[src/rtl/demux4_16b_reg.sv]
// Registered 1-to-4 demultiplexer: one producer stream steered by control into four
// valid/ready lane registers, each with a wrapping delivered-word counter.
module demux4_16b_reg #(
    parameter int WIDTH = 16,
    parameter int CNT_W = 8
) (
    input  logic             clock,
    input  logic             reset_n,
    input  logic [WIDTH-1:0] in_data,
    input  logic             in_valid,
    input  logic [1:0]       control,
    output logic             in_ready,
    output logic [WIDTH-1:0] out_data0,
    output logic [WIDTH-1:0] out_data1,
    output logic [WIDTH-1:0] out_data2,
    output logic [WIDTH-1:0] out_data3,
    output logic             out_valid0,
    output logic             out_valid1,
    output logic             out_valid2,
    output logic             out_valid3,
    input  logic             out_ready0,
    input  logic             out_ready1,
    input  logic             out_ready2,
    input  logic             out_ready3,
    output logic [CNT_W-1:0] count0,
    output logic [CNT_W-1:0] count1,
    output logic [CNT_W-1:0] count2,
    output logic [CNT_W-1:0] count3
);

    function automatic logic [CNT_W-1:0] wrap_inc(input logic [CNT_W-1:0] c);
        return c + 1'b1;
    endfunction

    logic [WIDTH-1:0] data_p0 [4];
    logic [CNT_W-1:0] cnt_p0  [4];
    logic [3:0]       vld_p0;
    logic [3:0]       rdy;
    logic [3:0]       del;
    logic             acc;

    assign rdy      = {out_ready3, out_ready2, out_ready1, out_ready0};
    assign del      = vld_p0 & rdy;
    // Only the addressed lane can stall the producer; a draining lane accepts a refill.
    assign in_ready = ~vld_p0[control] | rdy[control];
    assign acc      = in_valid & in_ready;

    // Stage p0: lane holding registers and delivery counters
    for (genvar k = 0; k < 4; k++) begin : g_lane
        always_ff @(posedge clock or negedge reset_n) begin
            if (!reset_n) begin
                data_p0[k] <= '0;
                vld_p0[k]  <= 1'b0;
                cnt_p0[k]  <= '0;
            end else begin
                if (acc && control == 2'(k)) begin
                    data_p0[k] <= in_data;
                    vld_p0[k]  <= 1'b1;
                end else if (del[k]) begin
                    vld_p0[k]  <= 1'b0;
                end
                if (del[k]) begin
                    cnt_p0[k] <= wrap_inc(cnt_p0[k]);
                end
            end
        end
    end

    assign out_data0  = data_p0[0];
    assign out_data1  = data_p0[1];
    assign out_data2  = data_p0[2];
    assign out_data3  = data_p0[3];
    assign out_valid0 = vld_p0[0];
    assign out_valid1 = vld_p0[1];
    assign out_valid2 = vld_p0[2];
    assign out_valid3 = vld_p0[3];
    assign count0     = cnt_p0[0];
    assign count1     = cnt_p0[1];
    assign count2     = cnt_p0[2];
    assign count3     = cnt_p0[3];

endmodule
[config.mk]
export PLATFORM = ihp-sg13g2
export DESIGN_NAME = demux4_16b_reg
export DESIGN_NICKNAME = d
export VERILOG_FILES = /design/src/rtl/demux4_16b_reg.sv
export SDC_FILE = /design/constraint.sdc
export NUM_CORES = 1
export LEC_CHECK = 0
export BUFFER_PORTS_ARGS = -buffer_cell sg13g2_buf_4
export CELL_PAD_IN_SITES_DETAIL_PLACEMENT = 0
export CELL_PAD_IN_SITES_GLOBAL_PLACEMENT = 2
export CORE_UTILIZATION = 37
export CTS_CLUSTER_DIAMETER = 50
export DETAILED_ROUTE_END_ITERATION = 6
export GPL_ROUTABILITY_DRIVEN = 0
export PLACE_DENSITY_LB_ADDON = 0.1
export SYNTH_ARGS = -nofsm -noshare
export SYNTH_HDL_FRONTEND = slang
export SYNTH_SLANG_ARGS = --single-unit
[constraint.sdc]
create_clock -name clock -period 1.1 [get_ports clock]
set_input_delay 0.055 -clock clock [delete_from_list [all_inputs] [get_ports clock]]
set_output_delay 0.055 -clock clock [all_outputs]
set_load 0.01 [all_outputs]
==> results of run 1 <==
-- worst reg2reg max path, stage delays in order (launching register included) --
cell and delay, ps:
dfrbpq_2 200, nand2b_1 90, and4_2 220, buf_2 170, mux2_1 190
-- kinds of logic (layout without fill, tap and decap cells) --
family,after synthesis,in the layout,share of synthesized area
xor gates and xnor gates,32,32,0.0636
buffers and inverters,11,221,0.0204
DFF,100,100,0.671
and+or+nand+nor,54,54,0.0730
muxes,65,65,0.167
AOI/OAI and AO/OA,4,4,0.00497
-- worst min path at each step --
stage	from	to	slack, ps	depth (start not counted)
after floorplan	control[0]	out_valid2$_DFFE_PN0P_	140	1
after global placement	control[0]	out_valid2$_DFFE_PN0P_	240	2
after detailed placement	control[0]	out_valid2$_DFFE_PN0P_	230	2
after CTS	count3[7]$_DFFE_PN0P_	count3[7]$_DFFE_PN0P_	280	1
after global routing	count3[7]$_DFFE_PN0P_	count3[7]$_DFFE_PN0P_	300	1
final	count3[7]$_DFFE_PN0P_	count3[7]$_DFFE_PN0P_	280	1
-- area by class of cell --
cell class | instances | area [um2]
Clock buffer | 17 | 749
Clock inverter | 12 | 65.3
Fill cell | 987 | 8490
Inverter | 3 | 16.3
Multi-Input combinational cell | 155 | 2260
Sequential cell | 100 | 4900
Timing Repair Buffer | 189 | 2600
-- cell usage in the layout (no fill, tap or decap), types with 6 or more instances in the layout --
master	Yosys	routed
xor2_1	6	6
mux2_1	52	52
buf_4	1	129
nand2_1	11	11
buf_2	1	12
dfrbpq_1	100	99
nand3_1	12	12
nand4_1	6	6
dlygate4sd3_1	0	26
mux2_2	12	12
buf_16	0	16
xnor2_1	26	26
buf_1	2	20
inv_1	3	15
-- metrics by stage --
step | setup slack, ps | cells | area (um2)
final | 49.4 | 476 | 10600
after global routing | 6.10 | 476 | 10600
after CTS | 11.2 | 471 | 10500
after detailed placement | 82.1 | 416 | 9300
after global placement | 111 | 416 | 9300
after floorplan | 125 | 266 | 7300
-- registers in the layout, indices dropped and copies added, names as in the netlist --
signal / flops
out_valid1: 1
out_valid2: 1
out_data2: 16
out_valid3: 1
out_valid0: 1
count1: 8
count2: 8
count3: 8
count0: 8
out_data3: 16
out_data1: 16
out_data0: 16
-- routing by layer --
layer	vias up	wire, um
Metal5	-	0
Metal4	0	34
Metal3	6	6850
Metal2	1193	7580
Metal1	1420	-
-- cells in the mapped netlist, drive strengths merged --
library cell / n
and2: 4
and4: 6
buf: 8
dfrbpq: 100
inv: 3
mux2: 64
mux4: 1
nand2: 11
nand2b: 5
nand3: 12
nand4: 6
nor2: 2
nor2b: 2
nor3: 6
o21ai: 4
xnor2: 26
xor2: 6
-- repair_timing --
action | CTS | global route
hold buffers | 26 | 0
setup endpoints to repair | 0 | 17
hold endpoints to repair | 77 | 0
setup buffers | 0 | 6
resized for setup | 0 | 2
-- where the power goes --
part | switching [W] | total, W | internal, W
Clock | 0.00109 | 0.00329 | 0.00221
Sequential | 0.000421 | 0.00635 | 0.00593
Combinational | 0.000636 | 0.00187 | 0.00123
Total | 0.00214 | 0.0115 | 0.00937
==> results.toml, run 1 <==
[hold_path]
hp-class = "reg2reg"

[die]
core_um2 = 19100
die_h_um = 175
initial_core_util = 0.383
die_w_um = 175
rows = 36
tap_cells = 0
dieArea_um2 = 30800
io_pins = 126

[clocking]
clock_sinks = 100
cts_max_path_buffers = 2
cts.clk_slew.worst_paths_ps = 30
cts_buffers = 17
cts_tree = "built"
cts_max_level = 4
cts-root-buf = "buf_8"
clkLatencyLatePin_ps = 290

[detailed_routing]
postRouteAntennaNets = 0
vias_per_cell = 5.50
routedWlPerCell_um = 30.4
drc_errors = 0
wl_um = 14500
first_pass_iters = 4
first_iter_violations = 93
vias = 2619

[logic_synthesis]
ys.warnings.count = 1
syn-num-nets = 291
synth_area_um2 = 7300
ys_seq_area_frac = 0.671
yosys.area.top_type = "dfrbpq_1"
synth_area_leaders = "dfrbpq_1 67%, mux2_1 13%, xnor2_1 5.2%, mux2_2 3.3%, nand3_1 1.5%"
synth.distinct_cells = 24
synth_seq_cells = 100
synth_cells = 266
synth_top_area_frac = 0.671
syn_avg_cell_area_um2 = 27.5

[setup_path]
start_kind = "input port"
endpoint = "out_data0[13]$_DFFE_PN0P_"
critPathKind = "in2reg"
crit_path_max_fanout = 5
cp.arrival_ps = 1220
max_stage_delay_ps = 370
cp.buffers_inverters = 4
crit_required_ps = 1270
regToRegEndpoint = "out_data3[4]$_DFFE_PN0P_"
cp_slowest_cell = "dlygate4sd3_1"
r2r_cells = 4
startpoint = "control[1]"
crit_path_end_kind = "register"
path_delay_family = "buffers and inverters"
rr_startpoint = "out_valid3$_DFFE_PN0P_"
cp.depth = 7
ff2ff_setup_slack_ps = 110
crit_chain = "dlygate4sd3_1, buf_4, nand2b_2, nor3_2, buf_2, buf_1, mux2_1"

[status]
status = "complete, but fails checks"
failed_checks = "max-fanout violations"

[global_routing]
grt_util_metal3 = 0.111
grt.busiest_layer = "Metal2"
grt_max_degree = 17
grt_pass1_vias = 3004
grt_util_all_layers = 0.0651
grt_pass1_wl_um = 22100
use_metal4 = 0
gr-usage-metal2 = 0.154
gr-total-overflow = 0
grt_antenna_before_repair = 0

[sta]
whs_ps = 277
setup_viol = 0
final_hold_viol_count = 0
timing.fmax_ghz = 0.952
finClkSkew_ps = 4.01
worst_pin_slew_ps = 258
drv_slew = 0
period_share = 0.955
setup_tns_ps = 0
drv_fanout = 1
slew-limit-headroom = 0.897
rsz0062_at_grt = "no"
fin_crit_ps = 1050

[power]
vdd_drop_max_uv = 6610
power_w = 0.0115
p_leak_nw = 630
p_per_area_nw_per_um2 = 1090

[final_layout]
fin_util = 0.555
drive_above_1_share = 0.374
syn_to_final_growth_pct = 44.9
nNetsFinal = 491
antenna_cells = 0

[placement]
hpwlAfterDp_um = 11200
port_buffers = 125

[run]
cap_violations = 0
Note: power is estimated with default switching activity, not from simulation.
==> run 2: changes to the inputs <==
--- a/config.mk
+++ b/config.mk
@@ -5,10 +5,12 @@
 export SDC_FILE = /design/constraint.sdc
 export NUM_CORES = 1
 export LEC_CHECK = 0
+export ABC_AREA = 1
 export BUFFER_PORTS_ARGS = -buffer_cell sg13g2_buf_4
 export CELL_PAD_IN_SITES_DETAIL_PLACEMENT = 0
 export CELL_PAD_IN_SITES_GLOBAL_PLACEMENT = 2
-export CORE_UTILIZATION = 37
+export CORE_MARGIN = 24
+export CORE_UTILIZATION = 35
 export CTS_CLUSTER_DIAMETER = 50
 export DETAILED_ROUTE_END_ITERATION = 6
 export GPL_ROUTABILITY_DRIVEN = 0
==> results.toml, run 2 <==
[detailed_routing]
first_pass_iters = 4
routedWlPerCell_um = 29.2
postRouteAntennaNets = 0
drc_errors = 0
wl_um = 19300
vias = 3688
wl_metal3_um = 9120
wl_metal2_um = 10100
route.metal4.wl_um = 163
vias_per_cell = 5.56
first_iter_violations = 179

[final_layout]
final_cell_mix = "131 x nand2_1, 131 x buf_4, 96 x dfrbpq_1, 64 x nand4_1, 53 x buf_1"
nFillCells = 1254
nNetsFinal = 678
regArea_um2 = 4910
multi_input_area_um2 = 2660
syn_to_final_growth_pct = 45.8
instances_no_fill = 663
design_area_um2 = 11600
antenna_cells = 0
drive_above_1_share = 0.309

[clocking]
clkLatencyLatePin_ps = 300
cts_tree = "built"
cts.clk_slew.worst_paths_ps = 30
cts_max_path_buffers = 2
cts_buffers = 17
clock_sinks = 100
cts-root-buf = "buf_8"
cts_max_level = 4

[sta]
drv_fanout = 1
finClkSkew_ps = 3.89
worst_pin_slew_ps = 263
fin_crit_ps = 1070
drv_slew = 0
timing.fmax_ghz = 0.935
rsz0062_at_grt = "yes"
period_share = 0.972
final_hold_viol_count = 0
slew-limit-headroom = 0.895
whs_ps = 21.9
setup_viol = 0

[logic_synthesis]
synth_cells = 428
synth.distinct_cells = 19
syn_avg_cell_area_um2 = 18.6
synth_area_leaders = "dfrbpq_1 62%, nand2_1 13%, nand4_1 8.8%, buf_8 3.0%, xnor2_1 2.4%"
synth_top_area_frac = 0.617
synth_area_um2 = 7940
synth_common_cells = "144 x nand2_1, 100 x dfrbpq_1, 64 x nand4_1, 15 x nand3_1, 14 x inv_1"
syn-num-nets = 453
ys_seq_area_frac = 0.617
yosys.area.top_type = "dfrbpq_1"
yosysMostFrequentCell = "nand2_1"
ys.warnings.count = 1
synth_seq_cells = 100
ys.flop_type = "dfrbpq_1"

[setup_path]
crit_path_max_fanout = 5
ff2ff_setup_slack_ps = 40
rr_startpoint = "out_valid2$_DFFE_PN0P_"
cp.arrival_ps = 1010
crit_required_ps = 1040
crit_path_end_kind = "primary output"
critPathKind = "reg2out"
start_kind = "register"
startpoint = "out_valid2$_DFFE_PN0P_"

[global_routing]
grt_util_all_layers = 0.0667
grt_pass1_wl_um = 28800
grt_antenna_before_repair = 0
grt_max_degree = 17
gr-total-overflow = 0
grt_pass1_vias = 3914

[hold_path]
hp-start = "out_ready2"
hp-class = "in2reg"

[die]
die_h_um = 199
io_pins = 126
initial_core_util = 0.359
rows = 39
dieArea_um2 = 39500
core_um2 = 22100
tap_cells = 0
die_w_um = 199

[placement]
hpwlAfterDp_um = 15300
place_inst = 603
port_buffers = 125
placed_area_um2 = 10000

[status]
failed_checks = "max-fanout violations"
status = "complete, but fails checks"

[power]
vdd_drop_max_uv = 22700
p_leak_nw = 753
p_per_area_nw_per_um2 = 1020

[run]
cap_violations = 0
-- run 2: cell count changes after synthesis, moves of 11 or more --
cell     change
nand4_1     +58
inv_1       +11
mux2_1      -52
xnor2_1     -13
nand2_1    +133
mux2_2      -12
-- run 2: cell type report --
class,instances,share of cell area
Clock buffer,17,0.0647
Clock inverter,12,0.00564
Inverter,14,0.00736
Multi-Input combinational cell,288,0.230
Sequential cell,100,0.424
Timing Repair Buffer,232,0.269
-- run 2: cell families after synthesis --
logic type,Yosys count,share of synthesized area
AO/OA/AOI/OAI,13,0.0149
flip-flops,100,0.617
buffers and inverters,40,0.0578
AND/OR/NAND/NOR,252,0.268
XOR/XNOR,23,0.0420
-- run 2: critical path, cell delays in order (launching register included) --
cell and delay, ps:
dfrbpq_2 200, nor2b_2 110, nor2_2 40, nand2_2 40
nand2_2 80, buf_8 110, buf_16 70, buf_16 70
-- run 2: report_power, final --
group | internal [W] | switching (W) | total (W)
logic | 0.00124 | 0.000869 | 0.00211
clock network | 0.00221 | 0.00111 | 0.00332
registers | 0.00599 | 0.000398 | 0.00639
total | 0.00944 | 0.00238 | 0.0118
-- run 2: routing by layer --
metal	track usage	vias up	part of all wire
Metal1	-	1989	-
Metal3	0.114	36	0.47
Metal2	0.157	1663	0.52
Metal4	0	0	0.0084
Metal5	0	-	0
-- run 2: final timing paths --
check	end	depth (start not counted)
min in group asynchronous	count1[0]$_DFFE_PN0P_	2
hold / removal	count2[0]$_DFFE_PN0P_	3
setup reg to reg	out_data2[12]$_DFFE_PN0P_	10
setup / recovery	in_ready	7
max in group asynchronous	out_data1[7]$_DFFE_PN0P_	4
hold reg to reg	count1[7]$_DFFE_PN0P_	1
-- run 2: what timing repair did --
| item | CTS | global route |
|---|---|---|
| resized for setup | 17 | 45 |
| setup buffers | 1 | 8 |
| gates cloned | 0 | 0 |
| setup endpoints to repair | 7 | 72 |
| hold buffers | 22 | 0 |
| hold endpoints to repair | 72 | 0 |
| pin swaps | 0 | 9 |
-- run 2: metrics by stage --
| step | TNS, ps | worst slack, ps | utilization | power [W] |
|---|---|---|---|---|
| floorplan | 0 | 114 | - | 0.00706 |
| global placement | 0 | 24.2 | 0.452 | 0.00844 |
| detailed placement | -47.6 | -25.5 | 0.452 | 0.00846 |
| CTS | -18.2 | -16.5 | 0.509 | 0.0119 |
| global route | -468 | -50.8 | 0.523 | 0.0123 |
| finish | 0 | 30.7 | 0.523 | 0.0118 |
